===== config.mk =====
export PLATFORM = asap7
export DESIGN_NAME = color_event_filter
export DESIGN_NICKNAME = d
export VERILOG_FILES = /design/src/rtl/color_event_filter.sv
export SDC_FILE = /design/constraint.sdc
export NUM_CORES = 1
export LEC_CHECK = 0
export BUFFER_PORTS_ARGS = -buffer_cell BUFx4_ASAP7_75t_R
export CAP_MARGIN = 20
export CORE_MARGIN = 2
export CORE_UTILIZATION = 46
export CORNER = BC
export DETAILED_ROUTE_END_ITERATION = 7
export PLACE_DENSITY_LB_ADDON = 0.12
export SYNTH_ARGS = -nofsm -noshare
export SYNTH_HDL_FRONTEND = slang
export SYNTH_SLANG_ARGS = --single-unit

===== constraint.sdc =====
# times in ps, capacitances in fF
create_clock -name clk -period 660 [get_ports clk]
set_clock_uncertainty 15 [all_clocks]
set_input_delay 132 -clock clk [delete_from_list [all_inputs] [get_ports clk]]
set_output_delay 132 -clock clk [all_outputs]
set_load 1 [all_outputs]

===== src/rtl/color_event_filter.sv =====
// Debounces the detector's colour flags: a colour locks after STABLE_CYCLES identical
// samples, emits one valid/ready event per lock and bumps a saturating per-colour count.
module color_event_filter #(
  parameter int unsigned STABLE_CYCLES = 4,
  parameter int unsigned CNT_WIDTH     = 16
) (
  input  logic                 clk,
  input  logic                 reset_n,
  input  logic                 red_detected,
  input  logic                 green_detected,
  input  logic                 blue_detected,
  input  logic                 clear_counts,
  input  logic                 evt_ready,
  output logic                 evt_valid,
  output logic [1:0]           evt_color,
  output logic [1:0]           current_color,
  output logic [CNT_WIDTH-1:0] red_count,
  output logic [CNT_WIDTH-1:0] green_count,
  output logic [CNT_WIDTH-1:0] blue_count,
  output logic                 evt_overrun
);

  localparam logic [1:0] IDLE     = 2'd0;
  localparam logic [1:0] QUALIFY  = 2'd1;
  localparam logic [1:0] LOCKED   = 2'd2;
  localparam logic [8:0] LOCK_RUN = 9'(STABLE_CYCLES);

  localparam logic [1:0] C_NONE  = 2'b00;
  localparam logic [1:0] C_RED   = 2'b01;
  localparam logic [1:0] C_GREEN = 2'b10;
  localparam logic [1:0] C_BLUE  = 2'b11;

  function automatic logic [CNT_WIDTH-1:0] sat_inc(input logic [CNT_WIDTH-1:0] v);
    return (&v) ? v : v + 1'b1;
  endfunction

  // A clear and an increment on the same edge leave the counter at 1.
  function automatic logic [CNT_WIDTH-1:0] cnt_next(input logic [CNT_WIDTH-1:0] v,
                                                    input logic clr, input logic inc);
    logic [CNT_WIDTH-1:0] base;
    base = clr ? '0 : v;
    return inc ? sat_inc(base) : base;
  endfunction

  logic [1:0] code;
  logic [1:0] state, state_nx;
  logic [1:0] cand, cand_nx;
  logic [7:0] run, run_nx;
  logic       lock;
  logic       slot_free;

  // Multi-flag samples are ambiguous and count as no colour.
  always_comb begin
    code = C_NONE;
    unique case ({red_detected, green_detected, blue_detected})
      3'b100:  code = C_RED;
      3'b010:  code = C_GREEN;
      3'b001:  code = C_BLUE;
      default: code = C_NONE;
    endcase
  end

  always_comb begin
    state_nx = state;
    cand_nx  = cand;
    run_nx   = run;
    lock     = 1'b0;
    case (state)
      IDLE: begin
        if (code != C_NONE) begin
          cand_nx  = code;
          run_nx   = 8'd1;
          state_nx = QUALIFY;
        end
      end
      QUALIFY: begin
        if (code == C_NONE) begin
          state_nx = IDLE;
        end else if (code == cand) begin
          if ({1'b0, run} + 9'd1 == LOCK_RUN) begin
            state_nx = LOCKED;
            lock     = 1'b1;
          end else begin
            run_nx = run + 8'd1;
          end
        end else begin
          cand_nx = code;
          run_nx  = 8'd1;
        end
      end
      LOCKED: begin
        if (code == C_NONE) begin
          state_nx = IDLE;
        end else if (code != cand) begin
          cand_nx  = code;
          run_nx   = 8'd1;
          state_nx = QUALIFY;
        end
      end
      default: state_nx = IDLE;
    endcase
  end

  assign slot_free = !evt_valid || evt_ready;

  always_ff @(posedge clk or negedge reset_n) begin
    if (!reset_n) begin
      state         <= IDLE;
      cand          <= C_NONE;
      run           <= 8'd0;
      current_color <= C_NONE;
      evt_valid     <= 1'b0;
      evt_color     <= C_NONE;
      evt_overrun   <= 1'b0;
      red_count     <= '0;
      green_count   <= '0;
      blue_count    <= '0;
    end else begin
      state         <= state_nx;
      cand          <= cand_nx;
      run           <= run_nx;
      current_color <= (state_nx == LOCKED) ? cand_nx : C_NONE;

      if (lock && slot_free) begin
        evt_valid <= 1'b1;
        evt_color <= cand;
      end else if (evt_ready) begin
        evt_valid <= 1'b0;
      end

      if (lock && !slot_free) begin
        evt_overrun <= 1'b1;
      end else if (clear_counts) begin
        evt_overrun <= 1'b0;
      end

      red_count   <= cnt_next(red_count,   clear_counts, lock && (cand == C_RED));
      green_count <= cnt_next(green_count, clear_counts, lock && (cand == C_GREEN));
      blue_count  <= cnt_next(blue_count,  clear_counts, lock && (cand == C_BLUE));
    end
  end

endmodule


==> results of run 1 <==
==> power by group <==
| group | internal [uW] | switching (uW) | leakage, uW |
|---|---|---|---|
| sequential | 88.9 | 3.88 | 0.00671 |
| combinational | 11.7 | 24.5 | 0.0303 |
| clock | 49.8 | 50.1 | 0.00108 |
==> stage by stage <==
| step | total power [uW] | std cells | worst slack, ps | instance area [um^2] |
|---|---|---|---|---|
| final | 229 | 655 | 230 | 73.5 |
| after CTS | 231 | 655 | 232 | 73.5 |
| after global placement | 131 | 642 | 186 | 72.1 |
| after floorplan | 125 | 519 | 290 | 65.6 |
| after global routing | 238 | 655 | 225 | 73.5 |
| after detailed placement | 131 | 642 | 184 | 72.1 |
==> routing by layer <==
layer / GRT usage [%] / up-vias
M4: 1.89 / 47
M6: 0 / 0
M7: 0 / -
M2: 13.6 / 2438
M1: - / 1672
M3: 11.9 / 183
M5: 2.11 / 0
==> synthesized netlist by cell type, drive strengths merged <==
cell type	number	area share, %
AND2	16	2.2
AND3	12	1.7
AND4	5	0.81
AND5	7	1.6
AO21	8	1.1
AO32	1	0.19
AOI21	7	1.3
AOI211	3	0.84
BUF	21	3.2
DFFASRHQN	66	40
INV	69	4.8
NAND2	35	5.4
NAND3	1	0.47
NOR2	33	4.7
NOR3	1	0.26
OA21	15	2.4
OA211	2	0.37
OA22	1	0.23
OAI21	25	4.7
OAI22	7	1.6
OR2	19	2.7
OR3	25	3.5
OR4	22	3.6
OR5	14	2.6
TIEHI	1	0.070
XNOR2	37	9.5
XOR2	1	0.28
==> logic make-up after synthesis <==
logic type	after synthesis
xor+xnor	38
other cells	1
buf+inv	90
simple gates	190
compound gates	69
flops	66
==> state kept, by name, indices dropped and copies added (netlist names) <==
register,count
current_color,2
evt_color,2
evt_valid,1
cand,2
evt_overrun,1
run,8
blue_count,16
red_count,16
state,2
green_count,16
==> cell type report <==
cell class	count	area, um^2	area share, %
inverters	69	3.02	4.11
tie cells	66	2.89	3.93
multi-input cells	297	32.6	44.3
well taps	84	2.45	3.33
flip-flops and latches	66	25.0	34.0
clock buffers	13	1.41	1.92
repair buffers	60	6.12	8.33
==> worst max-delay path: stages <==
cell	delay (ps)
BUFx4	51
OR4x1	43
OR3x1	40
OR4x1	30
OR3x1	29
OR4x1	79
NAND2x1	28
==> path summary, 6_finish.rpt <==
kind                            depth (start not counted)  slack, ps          from            end
worst max-delay path                                    7        230  clear_counts  blue_count[4]
worst min-delay path                                    1         25  evt_color[1]   evt_color[1]
worst max register to register                          7        277       cand[0]   red_count[0]
worst min register to register                          1         25  evt_color[1]   evt_color[1]
max in group asynchronous                               1        504       reset_n   evt_color[0]
min in group asynchronous                               1         89       reset_n  blue_count[7]
==> layout by cell type, fill, tap and decap left out <==
cell,instances
AND2x2,16
AND3x1,12
AND4x1,5
AND5x1,6
AND5x2,1
AO21x1,8
AO32x1,1
AOI211x1,3
AOI21x1,7
BUFx2,2
BUFx4,69
BUFx8,2
DFFASRHQNx1,66
INVx1,69
NAND2x1,29
NAND2x2,6
NAND3x2,1
NOR2x1,32
NOR2x2,1
NOR3x1,1
OA211x2,2
OA21x2,15
OA22x2,1
OAI21x1,25
OAI22x1,7
OR2x2,19
OR3x1,25
OR4x1,22
OR5x1,14
TIEHIx1,66
XNOR2x2,37
XOR2x1,1
==> summary.md, run 1 <==
| Metric | Value |
|---|---|
| Routed wl M4 | `85 um` |
| Fin. max-slew vios | `0` |
| Hold_ws | `25.0 ps` |
| Sequential share of the synthesized area | `39.9%` |
| RSZ-0062 raised after global routing | `no` |
| Clock transition at path regs | `14 ps` |
| M3 WL | `596 um` |
| Synthesized area | `62.7 um^2` |
| H-Tree Level Count | `3` |
| Pwr dens | `3110 nW/um^2` |
| Largest net degree at the start of global routing | `71` |
| I/O pin cnt | `61` |
| Fmax | `2.32 GHz` |
| Global-route usage over all layers | `6.06%` |
| Hold Path Class | `register to register` |
| Final GP Congestion | `0.519` |
| Port bufs | `60` |
| Clock root cell | `BUFx4` |
| Status | `finished clean` |
| Die width | `15.7 um` |
| Worst setup SP type | `primary input` |
| Period Utilization, post-route | `65.2%` |
| Worst EP required | `676 ps` |
| Die ar. | `246 um^2` |
| Average routed wire per standard cell | `1.82 um` |
| Crit end category | `register` |
| Critical path class | `primary input to register` |
| Hold Fails Final Rpt | `0` |
| Routed wire length | `1.19 mm` |
| Maximum fanout along the worst path | `70` |
| Relative slew margins | `56.8%` |
| Synth cell types | `34` |
| Simple-Gate Fraction of Synth Area | `29.5%` |
| Antenna viol nets, final | `0` |
| DRC Markers | `0` |
| DIE HEIGHT | `15.7 um` |
| Max Used Layer | `M5` |
| Fin util | `55.8%` |
| CTS tree | `built` |
| Worst vdd ir | `0.00135 V` |
| Post-CTS setup buffers | `0` |
| # fillers | `723` |
| 1st-pass router iterations | `3` |
| Final #Nets | `576` |
| Initial Util | `47.6%` |
| Crit path DAT | `446 ps` |
| Min Tclk post-route | `430 ps` |
| Post-synthesis xor/xnor area fraction | `9.74%` |
| Drt initial violations | `116` |
| Vias in the first global route | `3968` |
| Via count | `4340` |
| LEAKAGE | `0.0381 uW` |
| Yosys reg bits | `66` |
| Core area | `132 um^2` |
| Largest family of logic cells by synthesized area | `simple AND/OR/NAND/NOR gates` |
| Num rows | `42` |
| Syn_area_per_cell | `0.138 um^2` |
| Cells after Synth | `454` |
| M2 WL | `471 um` |
| CTS buffer count | `9` |
| Final setup fails | `0` |
| TNS Setup | `0 ps` |
| CTS sink count | `66` |
| Post-synthesis adder-cell area fraction | `0%` |
| Post_cts resized | `0` |
| First-pass GRT wire length | `1.96 mm` |
| Tightest Pin Transition | `138 ps` |
| Max cap viols | `0` |
| Clock Latency Late Sink | `46 ps` |
| Compound-Gate Fraction of Synth Area | `12.8%` |
| Total grt overflow | `0` |
| Synthesis-to-finish area growth | `17.2%` |
| Clk buf depth | `2` |
| Diode count | `0` |
| Vias per Instance | `6.63` |
| HPWL Detailed | `877 um` |
| Layout cell share with drive strength beyond 1 | `30.1%` |
| Hold buffer count at cts | `0` |
| Synth warnings | `1` |
Power figures use the tool's default switching activity.
==> run 2, diff against run 1 <==
--- a/config.mk
+++ b/config.mk
@@ -5,6 +5,7 @@
 export SDC_FILE = /design/constraint.sdc
 export NUM_CORES = 1
 export LEC_CHECK = 0
+export ABC_AREA = 1
 export BUFFER_PORTS_ARGS = -buffer_cell BUFx4_ASAP7_75t_R
 export CAP_MARGIN = 20
 export CORE_MARGIN = 2
==> constraint.sdc (replaced) <==
# times in ps, capacitances in fF
create_clock -name clk -period 430 [get_ports clk]
set_clock_uncertainty 15 [all_clocks]
set_input_delay 86 -clock clk [delete_from_list [all_inputs] [get_ports clk]]
set_output_delay 86 -clock clk [all_outputs]
set_load 1 [all_outputs]
==> run 2 against run 1 <==
Die area grew 21%. Synthesized cell count grew 36%. Flip-flop and latch count is the same. Critical endpoint is now blue_count[10]. Design area grew 26%. Critical path depth grew 2. Sequential power grew 65%. Synthesized area grew 28%. Total power grew 110%. Setup slack lost 100 ps. Highest routed layer unchanged. Largest power group unchanged. Combinational power grew to 3.3 times the previous value. Hold slack gained 3.3 ps.
==> summary.md, run 2 <==
| Metric | Value |
|---|---|
| Status | `finished clean` |
| Internal power | `297 uW (+97%)` |
| Largest regs | `blue_count: 16 flops, green_count: 16 flops, red_count: 16 flops` |
| CTS buffer count | `9 (unchanged)` |
| Worst r2r path cells | `9 (+2)` |
| Overall Power | `476 uW (+110%)` |
| Critical path class | `register to register` |
| RR Startpoint | `cand[1]` |
| Fraction of power consumed by sequential logic | `32.1% (-8.4 points)` |
| Sequential share of the synthesized area | `31.1% (-8.8 points)` |
| H-Tree Level Count | `3 (unchanged)` |
| Largest cells by area after synthesis | `DFFASRHQNx1 (31%), OAI21x1 (10%), NOR2x1 (8.6%)` |
| Clock root cell | `BUFx4` |
| M2 WL | `663 um (+41%)` |
| Worst Path Buf+Inv | `2 (+1)` |
| Drt initial violations | `74 (-36%)` |
| Fmax | `3.30 GHz` |
| Tightest Pin Transition | `142 ps (+3.79 ps)` |
| Synthesis-to-finish area growth | `14.9%` |
| Worst setup SP type | `register` |
| Fin. max-slew vios | `0 (unchanged)` |
| Hold Path Class | `register to register` |
| CP max stage delay | `58 ps (-20 ps)` |
| Worst vdd ir | `0.00196 V (+44%)` |
| Vias per Instance | `6.51 (-1.7%)` |
| Final GP Congestion | `0.543 (+4.5%)` |
| Num rows | `48 (+14%)` |
| Asr flop ratio synth | `100% (unchanged)` |
| Largest family of logic cells by synthesized area | `simple AND/OR/NAND/NOR gates` |
| Multi-input gate area | `48.8 um^2 (+50%)` |
| Port bufs | `60 (unchanged)` |
| Simple-Gate Fraction of Synth Area | `41.7% (+12 points)` |
| Max cap viols | `0 (unchanged)` |
| Register area | `25.0 um^2 (unchanged)` |
| RSZ-0062 raised after global routing | `no` |
| Commonest non-fill, non-tap cell in the layout | `INVx1` |
| Maximum fanout along the worst path | `26 (-63%)` |
| Post_cts resized | `0 (unchanged)` |
| Commonest cells after routing, fill and taps aside | `INVx1 (84), NOR2x1 (79), NAND2x1 (72)` |
| Hold-critical path depth | `1 (unchanged)` |
| Synth Flop Type | `DFFASRHQNx1` |
| Min Tclk post-route | `303 ps` |
| Worst r2r dst | `blue_count[10]` |
| Worst EP required | `448 ps (-228 ps)` |
| Global-route usage over all layers | `6.83% (+0.77 points)` |
| Kind of cell adding the most delay to the critical path | `simple AND/OR/NAND/NOR gates` |
| CTS sink count | `66 (unchanged)` |
| Area share of the largest cell type after synthesis | `31.1% (-8.8 points)` |
| Clock Latency Late Sink | `47 ps (about the same)` |
| Die ar. | `297 um^2 (+21%)` |
| Vias in the first global route | `5281 (+33%)` |
| Crit end category | `register` |
| Compound-Gate Fraction of Synth Area | `16.7% (+3.9 points)` |
| I/O pin cnt | `61 (unchanged)` |
| DRC Markers | `0 (unchanged)` |
| Yosys reg bits | `66 (unchanged)` |
| Synthesized area | `80.4 um^2 (+28%)` |
| Largest net degree at the start of global routing | `67 (-5.6%)` |
| Hold Path End | `run[7]` |
| Clock transition at path regs | `16 ps (+2 ps)` |
| Initial Util | `47.3% (-0.35 points)` |
| Critical Path, Cell by Cell | `INVx1, OAI21x1, NAND2x1, NOR2x2, INVx1, NOR3x1, NAND3x2, OAI21x1, NAND2x1` |
| Final #Nets | `746 (+30%)` |
| Crit path max-delay cell type | `DFFASRHQNx1` |
| Routed wire length | `1.64 mm (+38%)` |
| Most common cell in the synthesized netlist | `INVx1` |
| Leading area contributor after synthesis | `DFFASRHQNx1` |
| # fillers | `958 (+33%)` |
| Synth cell types | `35 (+2.9%)` |
| DIE HEIGHT | `17.2 um (+9.9%)` |
| Hold Fails Final Rpt | `0 (unchanged)` |
| Crit path DAT | `321 ps (-125 ps)` |
| Hold buffer count at cts | `0 (unchanged)` |
| HPWL Detailed | `1.26 mm (+43%)` |
| Antenna viol nets, final | `0 (unchanged)` |
| Final setup fails | `0 (unchanged)` |
| CTS tree | `built` |
| Syn_area_per_cell | `0.130 um^2 (-5.8%)` |
| Diode count | `0 (unchanged)` |
| Clk buf depth | `2 (unchanged)` |
| Period Utilization, post-route | `70.5%` |
| Routed wl M4 | `116 um (+36%)` |
| First-pass GRT wire length | `2.68 mm (+37%)` |
| TNS Setup | `0 ps (unchanged)` |
| Post-synthesis xor/xnor area fraction | `2.39% (-7.3 points)` |
| Cells after Synth | `618 (+36%)` |
| NetSw | `179 uW (+130%)` |
| Total grt overflow | `0 (unchanged)` |
| Setup slack, reg-to-reg | `127 ps (-150 ps)` |
| Die width | `17.2 um (+9.9%)` |
| Core area | `170 um^2 (+29%)` |
| Top post-synthesis cells by count | `INVx1 (84), NOR2x1 (79), NAND2x1 (72), OAI21x1 (69), DFFASRHQNx1 (66)` |
| Post-synthesis adder-cell area fraction | `0% (unchanged)` |
| Hold path start | `run[7]` |
| Via count | `5471 (+26%)` |
| Logic pwr share | `25.4% (+9.6 points)` |
| Average routed wire per standard cell | `1.95 um (+7.4%)` |
| Post-CTS setup buffers | `0 (unchanged)` |
| LEAKAGE | `0.0500 uW (+31%)` |
| Clock power share | `42.5% (-1.1 points)` |
| Switching share of power | `37.6% (+3.3 points)` |
| M3 WL | `825 um (+38%)` |
| Layout cell share with drive strength beyond 1 | `24.7% (-5.4 points)` |
| 1st-pass router iterations | `3 (unchanged)` |
| Synth warnings | `1 (unchanged)` |
| Relative slew margins | `55.6% (-1.2 points)` |
| Pwr dens | `5150 nW/um^2 (+65%)` |
-- run 2: kinds of logic (layout without fill, tap and decap cells) --
| kind of cell | Yosys count | after routing |
|---|---|---|
| flip-flops | 66 | 66 |
| other | 1 | 66 |
| buffers and inverters | 111 | 172 |
| AND/OR/NAND/NOR | 311 | 311 |
| XOR/XNOR | 12 | 12 |
| AO/OA/AOI/OAI | 117 | 117 |
-- run 2: worst max path at each step --
| stage | from | endpoint | cells after the start |
|---|---|---|---|
| after CTS | cand[1] | blue_count[4] | 9 |
| final | cand[1] | blue_count[10] | 9 |
| after global placement | clear_counts | blue_count[6] | 11 |
| after global routing | cand[1] | blue_count[6] | 9 |
| after detailed placement | clear_counts | green_count[8] | 11 |
| after floorplan | clear_counts | green_count[0] | 9 |
-- run 2: per-layer routing --
layer / vias to the layer above / GRT usage [%] / share of wire [%]
M1: 2140 / - / -
M2: 3050 / 15.5 / 40
M3: 237 / 14.0 / 50
M4: 44 / 1.86 / 7.1
M5: 0 / 1.67 / 2.1
M6: 0 / 0 / 0
M7: - / 0 / 0
-- run 2: area by class of cell --
type | instances | share of cell area [%]
Multi-Input combinational cell | 440 | 52.9
Sequential cell | 66 | 27.1
Timing Repair Buffer | 65 | 7.16
Inverter | 91 | 4.51
Tie cell | 66 | 3.12
Tap cell | 96 | 3.03
Clock buffer | 16 | 2.23
-- run 2: power groups by stage --
stage	logic, uW	clock network [uW]	registers (uW)
finish	121	202	153
detailed placement	121	0	157
global placement	121	0	157
CTS	122	207	153
global route	127	213	153
floorplan	106	0	155
-- run 2: per-stage QoR --
step	hold slack, ps	setup WS, ps	instance area [um^2]	util [%]	instances
2_1_floorplan	26.1	134	83.3	-	683
3_3_place_gp	27.5	87.2	90.3	53.1	824
3_5_place_dp	28.4	82.5	90.3	53.1	824
4_1_cts	28.6	129	92.4	54.3	840
5_1_grt	29.1	114	92.4	54.3	840
6_report	28.2	127	92.4	54.3	840
-- run 2: worst reg2reg max path: cells and delay by family (launching register included) --
kind / cells / stage delay, ps
DFF: 1 / 58
and+or+nand+nor: 5 / 134
AOI/OAI and AO/OA: 2 / 40
buffers and inverters: 2 / 43
